This design was run with modified .lib files in place of the original ASAP7 PDK's. Gate delays, capacitances and power were changed (see the excerpt below), so these are not the results of the original ASAP7. The PDK's .lef, .gds and wire RC files are unchanged.

### src/rtl/fifo_write_ctrl_if.sv
// Write-side bundle of the dual-clock FIFO: client request/flush inputs,
// the read-domain Gray pointer, and the RAM strobe and flag outputs.
interface fifo_write_ctrl_if #(
  parameter int ADDR_WIDTH = 4
);
  logic                  flush;
  logic                  wr_enable;
  logic                  clr_overflow;
  logic [ADDR_WIDTH:0]   rd_ptr_gray;
  logic                  fifo_wr_enable;
  logic [ADDR_WIDTH-1:0] wr_addr;
  logic [ADDR_WIDTH:0]   wr_ptr_gray;
  logic                  full;
  logic                  almost_full;
  logic [ADDR_WIDTH:0]   wr_count;
  logic                  overflow;

  modport master (
    output flush, wr_enable, clr_overflow, rd_ptr_gray,
    input  fifo_wr_enable, wr_addr, wr_ptr_gray, full, almost_full, wr_count, overflow
  );

  modport slave (
    input  flush, wr_enable, clr_overflow, rd_ptr_gray,
    output fifo_wr_enable, wr_addr, wr_ptr_gray, full, almost_full, wr_count, overflow
  );
endinterface

### src/rtl/fifo_write_ctrl.sv
// Write-domain pointer/flag controller of the dual-clock FIFO: binary+Gray write
// pointer, read-pointer synchroniser, registered full/almost_full/count, overflow, flush.
module fifo_write_ctrl #(
  parameter int ADDR_WIDTH   = 4,
  parameter int SYNC_STAGES  = 2,
  parameter int AFULL_THRESH = 12
) (
  input  logic              w_clk,
  input  logic              wresetn,
  fifo_write_ctrl_if.slave  bus
);

  localparam int PW = ADDR_WIDTH + 1;
  // Gray of (ptr + DEPTH) is Gray of ptr with its two top bits inverted.
  localparam logic [PW-1:0] FULL_MASK = PW'(3) << (PW - 2);

  typedef enum logic { RUN, FLUSH } state_t;

  state_t        state;
  logic [PW-1:0] wr_bin;
  logic [PW-1:0] wr_gray;
  logic [PW-1:0] sync_q [SYNC_STAGES];
  logic [PW-1:0] rq;
  logic [PW-1:0] rbin;
  logic [PW-1:0] wb_n;
  logic [PW-1:0] count_n;
  logic          full_n;
  logic          afull_n;
  logic          wr_go;
  logic          ovf_set;
  logic          full_q;
  logic          afull_q;
  logic [PW-1:0] count_q;
  logic          ovf_q;

  function automatic logic [PW-1:0] bin2gray(input logic [PW-1:0] b);
    return b ^ (b >> 1);
  endfunction

  function automatic logic [PW-1:0] gray2bin(input logic [PW-1:0] g);
    logic [PW-1:0] b;
    b[PW-1] = g[PW-1];
    for (int i = PW - 2; i >= 0; i--) b[i] = b[i+1] ^ g[i];
    return b;
  endfunction

  assign rq      = sync_q[SYNC_STAGES-1];
  assign rbin    = gray2bin(rq);
  assign wr_go   = bus.wr_enable & ~full_q & (state == RUN) & ~bus.flush;
  assign ovf_set = bus.wr_enable &  full_q & (state == RUN) & ~bus.flush;

  // NOTE: every always_comb output gets a value up front, so no path can infer a latch.
  always_comb begin
    wb_n    = wr_bin + PW'(wr_go);
    count_n = wb_n - rbin;
    full_n  = (bin2gray(wb_n) == (rq ^ FULL_MASK));
    afull_n = (count_n >= PW'(AFULL_THRESH));
  end

  // Read pointer crosses from r_clk; flush deliberately leaves these flops alone.
  // NOTE: the synchroniser is a small flop chain, not RAM, so it takes the async reset.
  always_ff @(posedge w_clk or negedge wresetn) begin
    if (!wresetn) begin
      for (int i = 0; i < SYNC_STAGES; i++) sync_q[i] <= '0;
    end else begin
      sync_q[0] <= bus.rd_ptr_gray;
      for (int i = 1; i < SYNC_STAGES; i++) sync_q[i] <= sync_q[i-1];
    end
  end

  // NOTE: sequential state uses non-blocking assignments only, so every flop sees pre-edge values.
  always_ff @(posedge w_clk or negedge wresetn) begin
    if (!wresetn) begin
      state   <= RUN;
      wr_bin  <= '0;
      wr_gray <= '0;
      full_q  <= 1'b0;
      afull_q <= 1'b0;
      count_q <= '0;
      ovf_q   <= 1'b0;
    end else begin
      if (ovf_set)               ovf_q <= 1'b1;
      else if (bus.clr_overflow) ovf_q <= 1'b0;

      case (state)
        RUN: begin
          if (bus.flush) begin
            state   <= FLUSH;
            wr_bin  <= '0;
            wr_gray <= '0;
            count_q <= '0;
            afull_q <= 1'b0;
            full_q  <= 1'b1;
          end else begin
            wr_bin  <= wb_n;
            wr_gray <= bin2gray(wb_n);
            full_q  <= full_n;
            count_q <= count_n;
            afull_q <= afull_n;
          end
        end
        FLUSH: begin
          // Leave only once the read side shows an all-zero pointer.
          if (!bus.flush && rq == '0) begin
            state  <= RUN;
            full_q <= 1'b0;
          end
        end
        default: state <= RUN;
      endcase
    end
  end

  assign bus.fifo_wr_enable = wr_go;
  assign bus.wr_addr        = wr_bin[ADDR_WIDTH-1:0];
  assign bus.wr_ptr_gray    = wr_gray;
  assign bus.full           = full_q;
  assign bus.almost_full    = afull_q;
  assign bus.wr_count       = count_q;
  assign bus.overflow       = ovf_q;

endmodule
### src/flat_wrapper.sv
// flat-port wrapper written by rule: the top's interface ports become plain ports
module fifo_write_ctrl_flat 
#(
  parameter int ADDR_WIDTH   = 4,
  parameter int SYNC_STAGES  = 2,
  parameter int AFULL_THRESH = 12
)
  (w_clk, wresetn, bus_flush, bus_wr_enable, bus_clr_overflow, bus_rd_ptr_gray, bus_fifo_wr_enable, bus_wr_addr, bus_wr_ptr_gray, bus_full, bus_almost_full, bus_wr_count, bus_overflow);
  fifo_write_ctrl_if #(.ADDR_WIDTH(ADDR_WIDTH)) bus_i ();
  input  logic w_clk;
  input  logic wresetn;
  input wire logic [$bits(bus_i.flush)-1:0] bus_flush;
  input wire logic [$bits(bus_i.wr_enable)-1:0] bus_wr_enable;
  input wire logic [$bits(bus_i.clr_overflow)-1:0] bus_clr_overflow;
  input wire logic [$bits(bus_i.rd_ptr_gray)-1:0] bus_rd_ptr_gray;
  output wire logic [$bits(bus_i.fifo_wr_enable)-1:0] bus_fifo_wr_enable;
  output wire logic [$bits(bus_i.wr_addr)-1:0] bus_wr_addr;
  output wire logic [$bits(bus_i.wr_ptr_gray)-1:0] bus_wr_ptr_gray;
  output wire logic [$bits(bus_i.full)-1:0] bus_full;
  output wire logic [$bits(bus_i.almost_full)-1:0] bus_almost_full;
  output wire logic [$bits(bus_i.wr_count)-1:0] bus_wr_count;
  output wire logic [$bits(bus_i.overflow)-1:0] bus_overflow;
  assign bus_i.flush = bus_flush;
  assign bus_i.wr_enable = bus_wr_enable;
  assign bus_i.clr_overflow = bus_clr_overflow;
  assign bus_i.rd_ptr_gray = bus_rd_ptr_gray;
  assign bus_fifo_wr_enable = bus_i.fifo_wr_enable;
  assign bus_wr_addr = bus_i.wr_addr;
  assign bus_wr_ptr_gray = bus_i.wr_ptr_gray;
  assign bus_full = bus_i.full;
  assign bus_almost_full = bus_i.almost_full;
  assign bus_wr_count = bus_i.wr_count;
  assign bus_overflow = bus_i.overflow;
  fifo_write_ctrl #(.ADDR_WIDTH(ADDR_WIDTH), .SYNC_STAGES(SYNC_STAGES), .AFULL_THRESH(AFULL_THRESH)) u_core (.w_clk(w_clk), .wresetn(wresetn), .bus(bus_i));
endmodule
### config.mk
export PLATFORM = asap7
export DESIGN_NAME = fifo_write_ctrl_flat
export DESIGN_NICKNAME = d
export VERILOG_FILES = /design/src/rtl/fifo_write_ctrl_if.sv /design/src/rtl/fifo_write_ctrl.sv /design/src/flat_wrapper.sv
export SDC_FILE = /design/constraint.sdc
export NUM_CORES = 1
export LEC_CHECK = 0
export ABC_AREA = 1
export BC_NLDM_LIB_FILES = /design/modified/asap7sc7p5t_AO_RVT_FF_nldm_211120.lib /design/modified/asap7sc7p5t_INVBUF_RVT_FF_nldm_220122.lib /design/modified/asap7sc7p5t_OA_RVT_FF_nldm_211120.lib /design/modified/asap7sc7p5t_SIMPLE_RVT_FF_nldm_211120.lib /design/modified/asap7sc7p5t_SEQ_RVT_FF_nldm_220123.lib
export BUFFER_PORTS_ARGS = -buffer_cell BUFx2_ASAP7_75t_R
export CORE_ASPECT_RATIO = 1.5
export CORE_UTILIZATION = 51
export CORNER = BC
export CTS_CLUSTER_DIAMETER = 20
export DETAILED_ROUTE_END_ITERATION = 7
export GPL_TIMING_DRIVEN = 0
export HOLD_SLACK_MARGIN = 5.0
export PLACE_DENSITY_LB_ADDON = 0.25
export SKIP_LAST_GASP = 1
export SYNTH_ARGS = -nofsm -noshare
export SYNTH_HDL_FRONTEND = slang
export SYNTH_SLANG_ARGS = --single-unit
### constraint.sdc
# times in ps, capacitances in fF
create_clock -name w_clk -period 200 [get_ports w_clk]
set_input_delay 20 -clock w_clk [delete_from_list [all_inputs] [get_ports w_clk]]
set_output_delay 20 -clock w_clk [all_outputs]
set_load 10 [all_outputs]
### asap7_excerpts/config.mk
# Excerpt of asap7/config.mk
# The design's config.mk overrides what is set with ?=.
export DONT_USE_CELLS          = *x1p*_ASAP7* *xp*_ASAP7*
export DONT_USE_CELLS          += SDF* ICG*
export PLACE_DENSITY ?= 0.60
export MIN_ROUTING_LAYER       ?= M2
export MIN_CLK_ROUTING_LAYER   ?= M4
export MAX_ROUTING_LAYER       ?= M7
### asap7_excerpts/tech.lef
# Excerpt of asap7/lef/asap7_tech_1x_201209.lef
LAYER M2
  TYPE ROUTING ;
  DIRECTION HORIZONTAL ;
  WIDTH 0.018 ;
  PITCH 0.045 0.036 ;
END M2
LAYER M3
  TYPE ROUTING ;
  DIRECTION VERTICAL ;
  PITCH 0.036 ;
  WIDTH 0.018 ;
END M3
LAYER M4
  TYPE ROUTING ;
  DIRECTION HORIZONTAL ;
  PITCH 0.048 ;
  WIDTH 0.024 ;
END M4
LAYER M5
  TYPE ROUTING ;
  DIRECTION VERTICAL ;
  PITCH 0.048 ;
  WIDTH 0.024 ;
END M5
LAYER M6
  TYPE ROUTING ;
  DIRECTION HORIZONTAL ;
  PITCH 0.064 ;
  WIDTH 0.032 ;
END M6
LAYER M7
  TYPE ROUTING ;
  DIRECTION VERTICAL ;
  PITCH 0.064 ;
  WIDTH 0.032 ;
  TYPE ROUTING ;
  DIRECTION VERTICAL ;
END M7
# Excerpt of asap7/lef/asap7sc7p5t_28_R_1x_220121a.lef
SITE asap7sc7p5t
  CLASS CORE ;
  SIZE 0.054 BY 0.270 ;
END asap7sc7p5t
### asap7_excerpts/setRC.tcl
# Excerpt of asap7/setRC.tcl
# kohm/um and fF/um, for estimates until the routed wires are extracted.
set_layer_rc -layer M2 -resistance 4.62311E-02 -capacitance 1.84542E-01
set_layer_rc -layer M3 -resistance 3.63251E-02 -capacitance 1.53955E-01
set_layer_rc -layer M4 -resistance 2.03083E-02 -capacitance 1.89434E-01
set_layer_rc -layer M5 -resistance 1.93005E-02 -capacitance 1.71593E-01
set_layer_rc -layer M6 -resistance 1.18619E-02 -capacitance 1.76146E-01
set_layer_rc -layer M7 -resistance 1.25311E-02 -capacitance 1.47030E-01
set_wire_rc -signal -resistance 3.23151E-02 -capacitance 1.73323E-01
set_wire_rc -clock -resistance 5.13971E-02 -capacitance 1.44549E-01
### asap7_excerpts/modified/cells.lib
/* modified .lib: these are not the original PDK's values */
/* An excerpt, not the whole library; the values are the modified ones that the flow read. It holds,
   for a selection of cell families, the type with the most instances after synthesis of the first
   run. Some cells of the worst setup path after layout of the first run are included. Some of that
   path's arcs have their delay table, with only the index points near the path's slews and loads.
   Where several tables fit an arc's edges, the slowest sets its delay; tables that set no delay on
   this path are left out. The other tables are samples, cut to their first index points. Units and
   nominal conditions, the same in each file, are given once. Other cells, attributes and tables are
   omitted. */
/* /design/modified/asap7sc7p5t_AO_RVT_FF_nldm_211120.lib (modified) */
library (asap7sc7p5t_AO_RVT_FF_nldm_211120) {
  delay_model : table_lookup;
  capacitive_load_unit (1,ff);
  leakage_power_unit : "1pW";
  time_unit : "1ps";
  voltage_unit : "1V";
  nom_voltage : 0.77;
  lu_table_template (delay_template_7x7_x1) {
    variable_1 : input_net_transition;
    variable_2 : total_output_net_capacitance;
  }
  power_lut_template (power_template_7x7_x1) {
    variable_1 : input_transition_time;
    variable_2 : total_output_net_capacitance;
  }
  cell (AOI21x1_ASAP7_75t_R) {
    area : 0.11664;
    leakage_power () {
      value : 83.2164;
    }
    pin (Y) {
      direction : output;
      function : "(!A1 * !B) + (!A2 * !B)";
      max_capacitance : 23.04;
      timing () {
        related_pin : "A1";
        timing_sense : negative_unate;
        timing_type : combinational;
        cell_rise (delay_template_7x7_x1) {
          index_1 ("5, 10, 20");
          index_2 ("0.36, 0.72");
          values ( \
            "3.5212, 4.13258", \
            "4.07593, 4.75559", \
            "4.83488, 5.61748" \
          );
        }
      }
      internal_power () {
        related_pin : "B";
        when : "(!A1 * !A2)";
        rise_power (power_template_7x7_x1) {
          index_1 ("5, 10");
          index_2 ("0.36, 0.72");
          values ( \
            "0.224112, 0.227412", \
            "0.22034, 0.222171" \
          );
        }
      }
    }
    pin (A1) {
      direction : input;
      capacitance : 1.46295;
    }
    pin (A2) {
      direction : input;
      capacitance : 1.28593;
    }
    pin (B) {
      direction : input;
      capacitance : 1.46511;
    }
  }
}
/* /design/modified/asap7sc7p5t_INVBUF_RVT_FF_nldm_220122.lib (modified) */
library (asap7sc7p5t_INVBUF_RVT_FF_nldm_211120) {
  lu_table_template (delay_template_7x7_x1) {
    variable_1 : input_net_transition;
    variable_2 : total_output_net_capacitance;
  }
  cell (BUFx2_ASAP7_75t_R) {
    area : 0.0729;
    leakage_power () {
      value : 80.0203;
    }
    pin (Y) {
      direction : output;
      function : "A";
      max_capacitance : 92.16;
      timing () {
        related_pin : "A";
        timing_sense : positive_unate;
        timing_type : combinational;
        cell_rise (delay_template_7x7_x1) {
          index_1 ("5, 10, 20");
          index_2 ("1.44, 2.88");
          values ( \
            "9.62475, 11.3593", \
            "10.7812, 12.5114", \
            "12.8308, 14.5502" \
          );
        }
      }
    }
    pin (A) {
      direction : input;
      capacitance : 0.83094;
    }
  }
  cell (INVx1_ASAP7_75t_R) {
    area : 0.04374;
    leakage_power () {
      value : 18.5912;
    }
    pin (Y) {
      direction : output;
      function : "!A";
      max_capacitance : 46.08;
      timing () {
        related_pin : "A";
        timing_sense : negative_unate;
        timing_type : combinational;
        cell_rise (delay_template_7x7_x1) {
          index_1 ("10, 20");
          index_2 ("1.44, 2.88, 5.76");
          values ( \
            "6.66703, 9.56703, 15.3427", \
            "8.7815, 12.2165, 17.9952" \
          );
        }
      }
    }
    pin (A) {
      direction : input;
      capacitance : 0.868319;
    }
  }
}
/* /design/modified/asap7sc7p5t_OA_RVT_FF_nldm_211120.lib (modified) */
library (asap7sc7p5t_OA_RVT_FF_nldm_211120) {
  lu_table_template (delay_template_7x7_x1) {
    variable_1 : input_net_transition;
    variable_2 : total_output_net_capacitance;
  }
  cell (OAI21x1_ASAP7_75t_R) {
    area : 0.11664;
    leakage_power () {
      value : 74.1754;
    }
    pin (Y) {
      direction : output;
      function : "(!A1 * !A2) + (!B)";
      max_capacitance : 46.08;
      timing () {
        related_pin : "A2";
        timing_sense : negative_unate;
        timing_type : combinational;
        cell_rise (delay_template_7x7_x1) {
          index_1 ("5, 10, 20");
          index_2 ("0.72, 1.44");
          values ( \
            "5.48819, 6.84029", \
            "6.3338, 7.70508", \
            "7.64806, 9.21442" \
          );
        }
      }
    }
    pin (A1) {
      direction : input;
      capacitance : 1.47466;
    }
    pin (A2) {
      direction : input;
      capacitance : 1.28391;
    }
    pin (B) {
      direction : input;
      capacitance : 1.64088;
    }
  }
}
/* /design/modified/asap7sc7p5t_SIMPLE_RVT_FF_nldm_211120.lib (modified) */
library (asap7sc7p5t_SIMPLE_RVT_FF_nldm_250407) {
  lu_table_template (delay_template_7x7) {
    variable_1 : input_net_transition;
    variable_2 : total_output_net_capacitance;
  }
  power_lut_template (power_template_7x7) {
    variable_1 : input_transition_time;
    variable_2 : total_output_net_capacitance;
  }
  cell (AND2x2_ASAP7_75t_R) {
    area : 0.08748;
    cell_leakage_power : 76.7672;
    leakage_power () {
      value : 76.7672;
    }
    pin (Y) {
      direction : output;
      function : "(A * B)";
      max_capacitance : 92.16;
    }
    pin (A) {
      direction : input;
      capacitance : 0.706909;
    }
    pin (B) {
      direction : input;
      capacitance : 0.721264;
    }
  }
  cell (AND2x4_ASAP7_75t_R) {
    area : 0.1458;
    pin (Y) {
      direction : output;
      function : "(A * B)";
      max_capacitance : 184.32;
      timing () {
        related_pin : "A";
        timing_sense : positive_unate;
        timing_type : combinational;
        cell_rise (delay_template_7x7) {
          index_1 ("5, 10, 20");
          index_2 ("2.88, 5.76, 11.52");
          values ( \
            "9.34501, 10.994, 13.8403", \
            "9.98831, 11.6376, 14.4853", \
            "11.1114, 12.7704, 15.6386" \
          );
        }
      }
    }
    pin (A) {
      direction : input;
      capacitance : 1.41036;
    }
    pin (B) {
      direction : input;
      capacitance : 1.35912;
    }
  }
  cell (FAx1_ASAP7_75t_R) {
    area : 0.20412;
    cell_leakage_power : 81.4408;
    leakage_power () {
      value : 81.4408;
    }
    pin (CON) {
      direction : output;
      function : "(!A * !B) + (!A * !CI) + (!B * !CI)";
      max_capacitance : 46.08;
      timing () {
        related_pin : "A";
        timing_sense : negative_unate;
        timing_type : combinational;
        when : "(!B * CI)";
        cell_fall (delay_template_7x7) {
          index_1 ("20, 40");
          index_2 ("0.72, 1.44, 2.88");
          values ( \
            "8.2726, 10.0945, 13.5243", \
            "9.84567, 11.915, 15.6852" \
          );
        }
      }
    }
    pin (SN) {
      direction : output;
      function : "(A * B * !CI) + (A * !B * CI) + (!A * B * CI) + (!A * !B * !CI)";
      max_capacitance : 46.08;
    }
    pin (A) {
      direction : input;
      capacitance : 2.20674;
    }
    pin (B) {
      direction : input;
      capacitance : 2.42134;
    }
    pin (CI) {
      direction : input;
      capacitance : 1.78339;
    }
  }
  cell (NAND2x1_ASAP7_75t_R) {
    area : 0.08748;
    cell_leakage_power : 41.623;
    leakage_power () {
      value : 41.623;
    }
    pin (Y) {
      direction : output;
      function : "(!A) + (!B)";
      max_capacitance : 46.08;
      timing () {
        related_pin : "A";
        timing_sense : negative_unate;
        timing_type : combinational;
        cell_rise (delay_template_7x7) {
          index_1 ("5, 10, 20");
          index_2 ("0.72, 1.44");
          values ( \
            "8.06514, 10.1475", \
            "9.76974, 11.8645", \
            "12.7861, 15.2785" \
          );
        }
      }
    }
    pin (A) {
      direction : input;
      capacitance : 1.3703;
    }
    pin (B) {
      direction : input;
      capacitance : 1.3723;
    }
  }
  cell (NOR2x1_ASAP7_75t_R) {
    area : 0.08748;
    cell_leakage_power : 44.038;
    leakage_power () {
      value : 44.038;
    }
    pin (Y) {
      direction : output;
      function : "(!A * !B)";
      max_capacitance : 46.08;
      internal_power () {
        related_pin : "B";
        rise_power (power_template_7x7) {
          index_1 ("5, 10, 20");
          index_2 ("0.72, 1.44, 2.88");
          values ( \
            "0.559466, 0.572395, 0.582794", \
            "0.545091, 0.555813, 0.569943", \
            "0.542551, 0.547991, 0.557003" \
          );
        }
      }
    }
    pin (A) {
      direction : input;
      capacitance : 1.3618;
    }
    pin (B) {
      direction : input;
      capacitance : 1.38024;
    }
  }
  cell (NOR3x2_ASAP7_75t_R) {
    area : 0.2916;
    pin (Y) {
      direction : output;
      function : "(!A * !B * !C)";
      max_capacitance : 92.16;
      timing () {
        related_pin : "A";
        timing_sense : negative_unate;
        timing_type : combinational;
        cell_fall (delay_template_7x7) {
          index_1 ("5, 10");
          index_2 ("2.88, 5.76");
          values ( \
            "4.91917, 6.92451", \
            "5.72942, 7.75734" \
          );
        }
      }
    }
    pin (A) {
      direction : input;
      capacitance : 3.62559;
    }
    pin (B) {
      direction : input;
      capacitance : 3.5443;
    }
    pin (C) {
      direction : input;
      capacitance : 3.28985;
    }
  }
  cell (OR2x2_ASAP7_75t_R) {
    area : 0.08748;
    cell_leakage_power : 118.547;
    leakage_power () {
      value : 118.547;
    }
    pin (Y) {
      direction : output;
      function : "(A) + (B)";
      max_capacitance : 92.16;
      timing () {
        related_pin : "A";
        timing_sense : positive_unate;
        timing_type : combinational;
        cell_rise (delay_template_7x7) {
          index_1 ("5, 10");
          index_2 ("1.44, 2.88, 5.76");
          values ( \
            "7.85604, 9.15145, 11.4351", \
            "8.71442, 10.0065, 12.2944" \
          );
        }
      }
    }
    pin (A) {
      direction : input;
      capacitance : 0.585601;
    }
    pin (B) {
      direction : input;
      capacitance : 0.583483;
    }
  }
  cell (TIEHIx1_ASAP7_75t_R) {
    area : 0.04374;
    cell_leakage_power : 0.882143;
    leakage_power () {
      value : 0.882143;
    }
    pin (H) {
      direction : output;
      function : "1";
    }
  }
  cell (XOR2x2_ASAP7_75t_R) {
    area : 0.16038;
    cell_leakage_power : 175.069;
    leakage_power () {
      value : 175.069;
    }
    pin (Y) {
      direction : output;
      function : "(A * !B) + (!A * B)";
      max_capacitance : 92.16;
      timing () {
        related_pin : "A";
        timing_sense : non_unate;
        timing_type : combinational;
        cell_rise (delay_template_7x7) {
          index_1 ("5, 10, 20");
          index_2 ("1.44, 2.88, 5.76");
          values ( \
            "19.0114, 21.1391, 24.7611", \
            "20.2191, 22.3502, 25.9714", \
            "22.3193, 24.4522, 28.0757" \
          );
        }
      }
    }
    pin (A) {
      direction : input;
      capacitance : 1.32445;
    }
    pin (B) {
      direction : input;
      capacitance : 1.43871;
    }
  }
}
/* /design/modified/asap7sc7p5t_SEQ_RVT_FF_nldm_220123.lib (modified) */
library (asap7sc7p5t_SEQ_RVT_FF_nldm_220123) {
  lu_table_template (delay_template_7x7) {
    variable_1 : input_net_transition;
    variable_2 : total_output_net_capacitance;
  }
  power_lut_template (passive_power_template_7x1) {
    variable_1 : input_transition_time;
  }
  cell (DFFASRHQNx1_ASAP7_75t_R) {
    area : 0.37908;
    leakage_power () {
      value : 184.951;
    }
    pin (QN) {
      direction : output;
      function : "IQN";
      max_capacitance : 46.08;
      timing () {
        related_pin : "CLK";
        timing_sense : non_unate;
        timing_type : rising_edge;
        cell_fall (delay_template_7x7) {
          index_1 ("10, 20, 40");
          index_2 ("1.44, 2.88, 5.76");
          values ( \
            "34.8417, 40.0844, 48.0777", \
            "37.1623, 42.4123, 50.4059", \
            "40.6042, 45.8465, 53.8466" \
          );
        }
      }
    }
    pin (CLK) {
      direction : input;
      capacitance : 0.583656;
      internal_power () {
        when : "(!D * !RESETN * !SETN * !QN)";
        rise_power (passive_power_template_7x1) {
          index_1 ("5, 10, 20");
          values ( \
            "0.371295, 0.365923, 0.360719" \
          );
        }
      }
    }
    pin (D) {
      direction : input;
      capacitance : 0.723178;
    }
    pin (RESETN) {
      direction : input;
      capacitance : 0.931374;
    }
    pin (SETN) {
      direction : input;
      capacitance : 1.35077;
    }
    ff (IQN,IQNN) {
      clear : "!SETN";
      clocked_on : "CLK";
      next_state : "!D";
      preset : "!RESETN";
    }
  }
}
Results with the modified .lib:
# [Use of the excerpt's cells after synthesis of the first run]
[synth_cell_usage] cell="INVx1" n=33 total_area_um2=1.443
[synth_cell_usage] cell="DFFASRHQNx1" n=28 total_area_um2=10.614
[synth_cell_usage] cell="NOR2x1" n=25 total_area_um2=2.187
[synth_cell_usage] cell="AOI21x1" n=17 total_area_um2=1.983
[synth_cell_usage] cell="OAI21x1" n=9 total_area_um2=1.050
[synth_cell_usage] cell="NAND2x1" n=6 total_area_um2=0.525
[synth_cell_usage] cell="BUFx2" n=6 total_area_um2=0.437
[synth_cell_usage] cell="OR2x2" n=5 total_area_um2=0.437
[synth_cell_usage] cell="FAx1" n=2 total_area_um2=0.408
[synth_cell_usage] cell="XOR2x2" n=2 total_area_um2=0.321
[synth_cell_usage] cell="AND2x2" n=2 total_area_um2=0.175
[synth_cell_usage] cell="AND2x4" n=1 total_area_um2=0.146
[synth_cell_usage] cell="TIEHIx1" n=1 total_area_um2=0.044
[synth_cell_usage] cell="types not in the excerpt (17)" n=40 total_area_um2=4.374
[synth_cell_usage] cell="total" n=177 total_area_um2=24.144

# [Worst setup path after layout of the first run, arc by arc]
# Extracted parasitics: loads include the wires, and delays are computed at the effective capacitance, not at the whole load.
[layout_path_start] path_type="flip-flop to flip-flop" launch_clk_at_ps=30.8
[layout_path_arcs] cell="DFFASRHQNx1" pins="CLK -> QN" edges="rise -> fall" input_wire_delay_ps=0.0 in_slew_ps=28.7 output_load_fF=3.73 arc_delay_ps=46.0
[layout_path_arcs] cell="XOR2x1" pins="B -> Y" edges="fall -> fall" input_wire_delay_ps=0.6 in_slew_ps=26.8 output_load_fF=3.07 arc_delay_ps=20.9
[layout_path_arcs] cell="XOR2x2" pins="A -> Y" edges="fall -> rise" input_wire_delay_ps=0.3 in_slew_ps=18.2 output_load_fF=2.35 arc_delay_ps=23.2
[layout_path_arcs] cell="XOR2x2" pins="A -> Y" edges="rise -> rise" input_wire_delay_ps=0.2 in_slew_ps=9.8 output_load_fF=3.96 arc_delay_ps=23.5
[layout_path_arcs] cell="AND2x4" pins="A -> Y" edges="rise -> rise" input_wire_delay_ps=0.3 in_slew_ps=13.8 output_load_fF=4.48 arc_delay_ps=11.2
[layout_path_arcs] cell="NOR3x2" pins="A -> Y" edges="rise -> fall" input_wire_delay_ps=0.3 in_slew_ps=7.5 output_load_fF=2.94 arc_delay_ps=5.3
[layout_path_arcs] cell="FAx1" pins="CI -> CON" edges="fall -> rise" input_wire_delay_ps=0.2 in_slew_ps=9.6 output_load_fF=3.99 arc_delay_ps=18.5
[layout_path_arcs] cell="FAx1" pins="A -> CON" edges="rise -> fall" input_wire_delay_ps=0.4 in_slew_ps=34.9 output_load_fF=0.96 arc_delay_ps=10.1
[layout_path_arcs] cell="INVx1" pins="A -> Y" edges="fall -> rise" input_wire_delay_ps=0.1 in_slew_ps=13.4 output_load_fF=2.54 arc_delay_ps=9.7
[layout_path_arcs] cell="OA21x2" pins="B -> Y" edges="rise -> rise" input_wire_delay_ps=0.1 in_slew_ps=14.1 output_load_fF=2.77 arc_delay_ps=14.5
[layout_path_arcs] cell="NOR2x1" pins="B -> Y" edges="rise -> fall" input_wire_delay_ps=0.2 in_slew_ps=9.2 output_load_fF=1.40 arc_delay_ps=4.8
[layout_path_arcs] cell="OAI21x1" pins="A2 -> Y" edges="fall -> rise" input_wire_delay_ps=0.1 in_slew_ps=6.9 output_load_fF=0.79 arc_delay_ps=5.9
[layout_capture] arrival_time_ps=227.3 t_required_ps=220.4 setup_slack_ps=-6.9

Results with the modified .lib:
==> results.sh, run 1 <==
export IMPL_ant_nets=0
export IMPL_end_kind="register"
export IMPL_worstPathRequired_ps=220
export IMPL_m4_usage_pct=1.61
export IMPL_fillers=263
export IMPL_grt_max_degree=29
export IMPL_rsz0062_at_grt="yes"
export IMPL_timing_rr_end="u_core.bus.wr_count[3]"
export IMPL_cap_violations=0
export IMPL_ys_seq_area_share_pct=44.0
export IMPL_via_per_inst=5.58
export IMPL_first_global_vias=1737
export IMPL_die_width_um=7.62
export IMPL_antennaDiodeCount=0
export IMPL_track_usage_pct=6.83
export IMPL_switching_power_uw=298
export IMPL_clkSinkCount=28
export IMPL_syn2layout_area_growth_pct=30.4
export IMPL_htreeDepth=1
export IMPL_setup_tns_ps=-19.6
export IMPL_die_area_um2=79.4
export IMPL_grt_overflow=0
export IMPL_synthDistinctLibCells=30
export IMPL_combinationalPowerShare_pct=46.7
export IMPL_timing_critical_path_from="u_core.rq[3]"
export IMPL_synth_top_area_share_pct=44.0
export IMPL_clock_path_buffers=2
export IMPL_portBuffers=27
export IMPL_routed_wl_um=424
export IMPL_critical_path_class="register to register"
export IMPL_finalSetupViolCount=3
export IMPL_rrSetupSlack_ps=-7
export IMPL_clock_latency_ps=31
export IMPL_synthMostInstantiatedCell="INVx1"
export IMPL_arrival_ps=227
export IMPL_place_ws_ps=-21.9
export IMPL_synth_largest_area_cell="DFFASRHQNx1"
export IMPL_powerDensity_nw_per_um2=20700
export IMPL_die_h_um=10.4
export IMPL_gr_usage_m2_pct=13.2
export IMPL_yosys_top_cells_area="DFFASRHQNx1 (44%), NOR2x1 (9.1%), AOI21x1 (8.2%)"
export IMPL_intPower_uw=353
export IMPL_drtIter0Drc=15
export IMPL_multi_input_area_um2=11.4
export IMPL_fin_crit_sh_pct=103
export IMPL_core_um2=45.1
export IMPL_dp_hpwl_um=330
export IMPL_min_path_type="input port to async pin"
export IMPL_hold_ws_ps=4.53
export IMPL_tightest_slew_ps=75.6
export IMPL_final_area_um2=31.5
export IMPL_async_reset_ff_share_pct=100
export IMPL_fin_ws_ps=-6.94
export IMPL_cp_max_fo=3
export IMPL_r2r_start="u_core.rq[3]"
export IMPL_timing_fmax_mhz=4830
export IMPL_start_kind="register"
export IMPL_cts_tree="built"
export IMPL_regArea_um2=10.6
export IMPL_gp_congestion=0.512
export IMPL_drt_first_pass_iters=2
export IMPL_period_minus_slack_ps=207
export IMPL_yosys_warnings=1
export IMPL_ir_drop_uv=9680
export IMPL_syn_inst=177
export IMPL_m3_usage_pct=15.9
export IMPL_core_rowCount=30
export IMPL_p_leak_nw=13.9
export IMPL_seqPwrFrac_pct=35.9
export IMPL_cts_buffers_inserted=3
export IMPL_wl_per_cell_um=1.32
export IMPL_grt_pass1_wl_um=725
export IMPL_clockRootBuffer="BUFx2"
export IMPL_relSlewSlack_pct=76.4
export IMPL_synth_common_cells="INVx1 (33), DFFASRHQNx1 (28), NOR2x1 (25), AOI21x1 (17), OAI21x1 (9)"
export IMPL_yosys_register_bits=28
export IMPL_hold_viol=0
export IMPL_ff2ff_path_depth=11
export IMPL_postSynthAreaPerCell_um2=0.136
export IMPL_ys_flop_type="DFFASRHQNx1"
export IMPL_netlist_area_um2=24.1
export IMPL_post_dp_cell_area_um2=29.2
export IMPL_drc=0
export IMPL_clockPowerShare_pct=17.4
export IMPL_skew_ps=3.11
export IMPL_ios=28
export IMPL_drv_slew=0
export IMPL_p_sw_share_pct=45.8
export IMPL_vias=1790
export IMPL_final_net_count=274
export IMPL_start_util_pct=53.6
export IMPL_clkTransAtPathRegs_ps=29
export IMPL_crit_end="u_core.bus.wr_count[3]"
export IMPL_violations="negative setup slack"
export IMPL_drive_gt1_share_pct=32.2
export IMPL_busiest_layer="M3"
export IMPL_outcome="finished with violations"
[routing by layer]
metal	vias to the layer above	wire length [um]
M1	706	-
M2	982	132
M3	84	248
M4	18	29
M5	0	13
M6	0	0
M7	-	0
[cell type report]
cell class,count,area share [%]
Multi-Input combinational cell,104,36.2
Sequential cell,28,33.7
Timing Repair Buffer,53,12.5
Tap cell,60,5.56
Inverter,37,5.37
Tie cell,28,3.89
Buffer,7,1.67
Clock buffer,4,1.06
[kinds of logic (layout without fill, tap and decap cells)]
kind of cell,after synthesis,count (layout),synth area share [%]
simple gates,54,54,21.6
compound gates,45,45,21.3
buf+inv,44,101,9.18
flops,28,28,44.0
xor+xnor,3,3,2.05
fa+ha+maj,2,2,1.69
other cells,1,28,0.181
[stage by stage]
step,cells,util (%),power [mW]
global placement,291,64.8,0.523
CTS,321,69.9,0.653
floorplan,204,-,0.471
finish,321,69.9,0.651
detailed placement,291,64.8,0.525
global route,321,69.9,0.671
[what timing repair did]
| action | CTS | global route |
|---|---|---|
| hold buffers | 20 | 0 |
| setup endpoints to repair | 4 | 4 |
| pin swaps | 8 | 3 |
| setup buffers | 6 | 0 |
| gates resized for setup | 0 | 0 |
| hold endpoints to repair | 35 | 0 |
[power groups by stage]
stage / Clock, mW / Sequential (mW) / Combinational (mW)
CTS: 0.114 / 0.234 / 0.305
detailed placement: 0 / 0.241 / 0.284
finish: 0.113 / 0.234 / 0.304
global route: 0.120 / 0.236 / 0.315
floorplan: 0 / 0.239 / 0.232
global placement: 0 / 0.240 / 0.283
[state kept, by name, summed over array words and instances (netlist names)]
register,count
u_core.bus.almost_full,1
u_core.bus.full,1
u_core.bus.overflow,1
u_core.bus.wr_count,5
u_core.bus.wr_ptr_gray,5
u_core.rq,5
u_core.state,1
u_core.sync_q,5
u_core.wr_bin,4
[critical path: stages, from the launching register on]
cell,delay (ps)
DFFASRHQNx1,46
XOR2x1,21
XOR2x2,23
XOR2x2,24
AND2x4,11
NOR3x2,5
FAx1,18
FAx1,10
INVx1,10
OA21x2,14
NOR2x1,5
OAI21x1,6
[worst min path at each step]
stage	from	endpoint	slack, ps	depth (start not counted)
6_report	wresetn	u_core.bus.wr_count[4]	5	2
2_1_floorplan	wresetn	u_core.bus.almost_full	6	0
3_3_place_gp	bus_rd_ptr_gray[4]	u_core.sync_q[9]	20	1
4_1_cts	wresetn	u_core.bus.overflow	7	2
5_1_grt	wresetn	u_core.state	6	2
3_5_place_dp	bus_rd_ptr_gray[0]	u_core.sync_q[5]	20	1
[layout by cell type (no fill, tap or decap), types with 2 or more instances in the layout]
cell type / count
BUFx2: 56
OR4x1: 4
AO32x1: 6
AND2x2: 2
OR5x1: 3
OAI21x1: 9
NOR3x1: 2
INVx2: 3
OA21x2: 3
AO21x1: 5
DFFASRHQNx1: 28
OR2x2: 5
AO22x1: 4
NOR2x1: 25
XOR2x2: 2
NAND2x1: 6
BUFx3: 7
INVx1: 33
FAx1: 2
AOI21x1: 17
TIEHIx1: 28
Power figures use the tool's default switching activity.
==> run 2: changes to the inputs <==
CORE_UTILIZATION = 53   (was 51)
CTS_BUF_LIST = BUFx4_ASAP7_75t_R   (was not set)
PLACE_DENSITY_LB_ADDON = 0.1   (was 0.25)
SKIP_CTS_REPAIR_TIMING = 1   (was not set)
Results with the modified .lib:
==> run 2 against run 1 <==
The flow still finishes with violations (negative setup slack). Cell count down 0.93%. Clock-buffer cell count shrank 1. Via count rose by 1.4%. Sequential share of layout area is 0.25 points higher. Utilization grew 0.86 points. Design area fell by 0.74%. Sequential power is essentially flat. Setup slack got worse by 8.0 ps. Highest routed layer unchanged.
==> results.sh, run 2 (same netlist as run 1, synthesis figures left out) <==
export IMPL_cp_slowest_cell="DFFASRHQNx1"
export IMPL_final_area_um2=31.3
export IMPL_cts_tree="built"
export IMPL_min_path_type="input port to async pin"
export IMPL_rrSetupSlack_ps=-15
export IMPL_drt_first_pass_iters=4
export IMPL_rsz0062_at_grt="yes"
export IMPL_skew_ps=2.72
export IMPL_p_leak_nw=13.7
export IMPL_combinationalPowerShare_pct=46.3
export IMPL_violations="negative setup slack"
export IMPL_final_net_count=271
export IMPL_cap_violations=0
export IMPL_clock_path_buffers=2
export IMPL_arrival_ps=239
export IMPL_ant_nets=0
export IMPL_outcome="finished with violations"
export IMPL_place_ws_ps=-20.5
export IMPL_cpMostUsedCell="AOI21x1"
export IMPL_die_h_um=10.3
export IMPL_start_kind="register"
export IMPL_start_util_pct=54.7
export IMPL_routed_wl_m3_um=265
export IMPL_fin_crit_sh_pct=107
export IMPL_hold_viol=0
export IMPL_placed_cells=291
export IMPL_fillers=243
export IMPL_tightest_slew_ps=77.6
export IMPL_clockPowerShare_pct=17.6
export IMPL_cts_buffers_inserted=3
export IMPL_relSlewSlack_pct=75.7
export IMPL_via_per_inst=5.71
export IMPL_portBuffers=27
export IMPL_core_um2=44.2
export IMPL_layout_common_cells="BUFx2 (52), INVx1 (34), DFFASRHQNx1 (28), TIEHIx1 (28), NOR2x1 (25)"
export IMPL_powerDensity_nw_per_um2=20800
export IMPL_ir_drop_uv=9290
export IMPL_cpPeakStageDelay_ps=48
export IMPL_p_sw_share_pct=45.7
export IMPL_clockRootBuffer="BUFx4"
export IMPL_drv_slew=0
export IMPL_period_minus_slack_ps=215
export IMPL_htreeDepth=1
export IMPL_die_width_um=7.51
export IMPL_finalSetupViolCount=4
export IMPL_switching_power_uw=298
export IMPL_grt_pass1_wl_um=727
export IMPL_timing_critical_path_from="u_core.rq[4]"
export IMPL_cp_max_fo=4
export IMPL_ff2ff_path_depth=12
export IMPL_dp_hpwl_um=345
export IMPL_grt_max_degree=29
export IMPL_grt_overflow=0
export IMPL_syn2layout_area_growth_pct=29.5
export IMPL_multi_input_area_um2=11.4
export IMPL_vias=1815
export IMPL_layout_cells_non_filler=318
export IMPL_track_usage_pct=6.99
export IMPL_drtIter0Drc=63
export IMPL_ios=28
export IMPL_crit_end="u_core.bus.almost_full"
export IMPL_wl_m4_um=35
export IMPL_clkTransAtPathRegs_ps=20
export IMPL_critical_path_class="register to register"
export IMPL_timing_rr_end="u_core.bus.almost_full"
export IMPL_antennaDiodeCount=0
export IMPL_routed_wl_um=448
export IMPL_drc=0
export IMPL_worstPathRequired_ps=224
export IMPL_clock_latency_ps=33
export IMPL_gp_congestion=0.507
export IMPL_hold_ws_ps=5.00
export IMPL_post_dp_cell_area_um2=29.2
export IMPL_drt_m2_wl_um=136
export IMPL_crit_chain="XOR2x1, XOR2x2, XOR2x2, AND2x4, NOR3x2, FAx1, OR2x4, AOI21x1, OAI21x1, OR2x2, AOI21x1, AOI21x1"
export IMPL_intPower_uw=353
export IMPL_wl_per_cell_um=1.41
export IMPL_clkSinkCount=28
export IMPL_fin_ws_ps=-15.0
export IMPL_seqPwrFrac_pct=36.1
export IMPL_r2r_start="u_core.rq[4]"
export IMPL_drive_gt1_share_pct=31.0
export IMPL_regArea_um2=10.6
export IMPL_core_rowCount=30
export IMPL_first_global_vias=1712
export IMPL_postLayoutCoreUtil_pct=70.8
export IMPL_final_common_cell="BUFx2"
export IMPL_end_kind="register"
export IMPL_timing_fmax_mhz=4650
export IMPL_die_area_um2=77.1
==> run 2: worst min-delay path by stage <==
stage	from	end	slack [ps]	depth (start not counted)
after floorplan	wresetn	u_core.bus.almost_full	6	0
after global placement	bus_rd_ptr_gray[1]	u_core.sync_q[6]	20	1
after detailed placement	bus_rd_ptr_gray[2]	u_core.sync_q[7]	20	1
after CTS	bus_rd_ptr_gray[3]	u_core.sync_q[8]	-15	1
after global routing	bus_wr_enable	u_core.bus.overflow	7	4
final	wresetn	u_core.bus.wr_count[4]	5	2
==> run 2: critical path: cells and delay by family (launching register included) <==
family	cells	cell delay, ps
and+or+nand+nor	4	40
DFF	1	48
adders and majority gates	1	18
AOI/OAI and AO/OA	4	24
xor gates and xnor gates	3	72
==> run 2: per-stage QoR <==
step,TNS (ps),total power [mW]
3_5_place_dp,-72.7,0.526
6_report,-49.3,0.651
4_1_cts,-79.6,0.636
3_3_place_gp,-70.1,0.523
2_1_floorplan,-40.4,0.471
5_1_grt,-70.4,0.669
==> run 2: final cells by class <==
cell class	instances	share of cell area, %
Clock inverter	1	0.140
Inverter	37	5.41
Timing Repair Buffer	50	11.8
Sequential cell	28	34.0
Buffer	7	1.68
Tie cell	28	3.92
Multi-Input combinational cell	104	36.5
Tap cell	60	5.60
Clock buffer	3	0.979
==> run 2: routing by layer <==
metal	GRT usage, %	up-vias	share of wire, %
M1	-	701	-
M4	1.37	18	7.8
M3	17.0	101	59
M5	1.83	0	2.7
M6	0	0	0
M2	12.9	995	30
M7	0	-	0
==> run 2: power by group through the flow <==
stage / combinational (mW) / clock [mW] / sequential, mW
6_report: 0.302 / 0.114 / 0.235
5_1_grt: 0.313 / 0.120 / 0.237
4_1_cts: 0.286 / 0.115 / 0.236
3_5_place_dp: 0.285 / 0 / 0.241
3_3_place_gp: 0.283 / 0 / 0.240
2_1_floorplan: 0.232 / 0 / 0.239
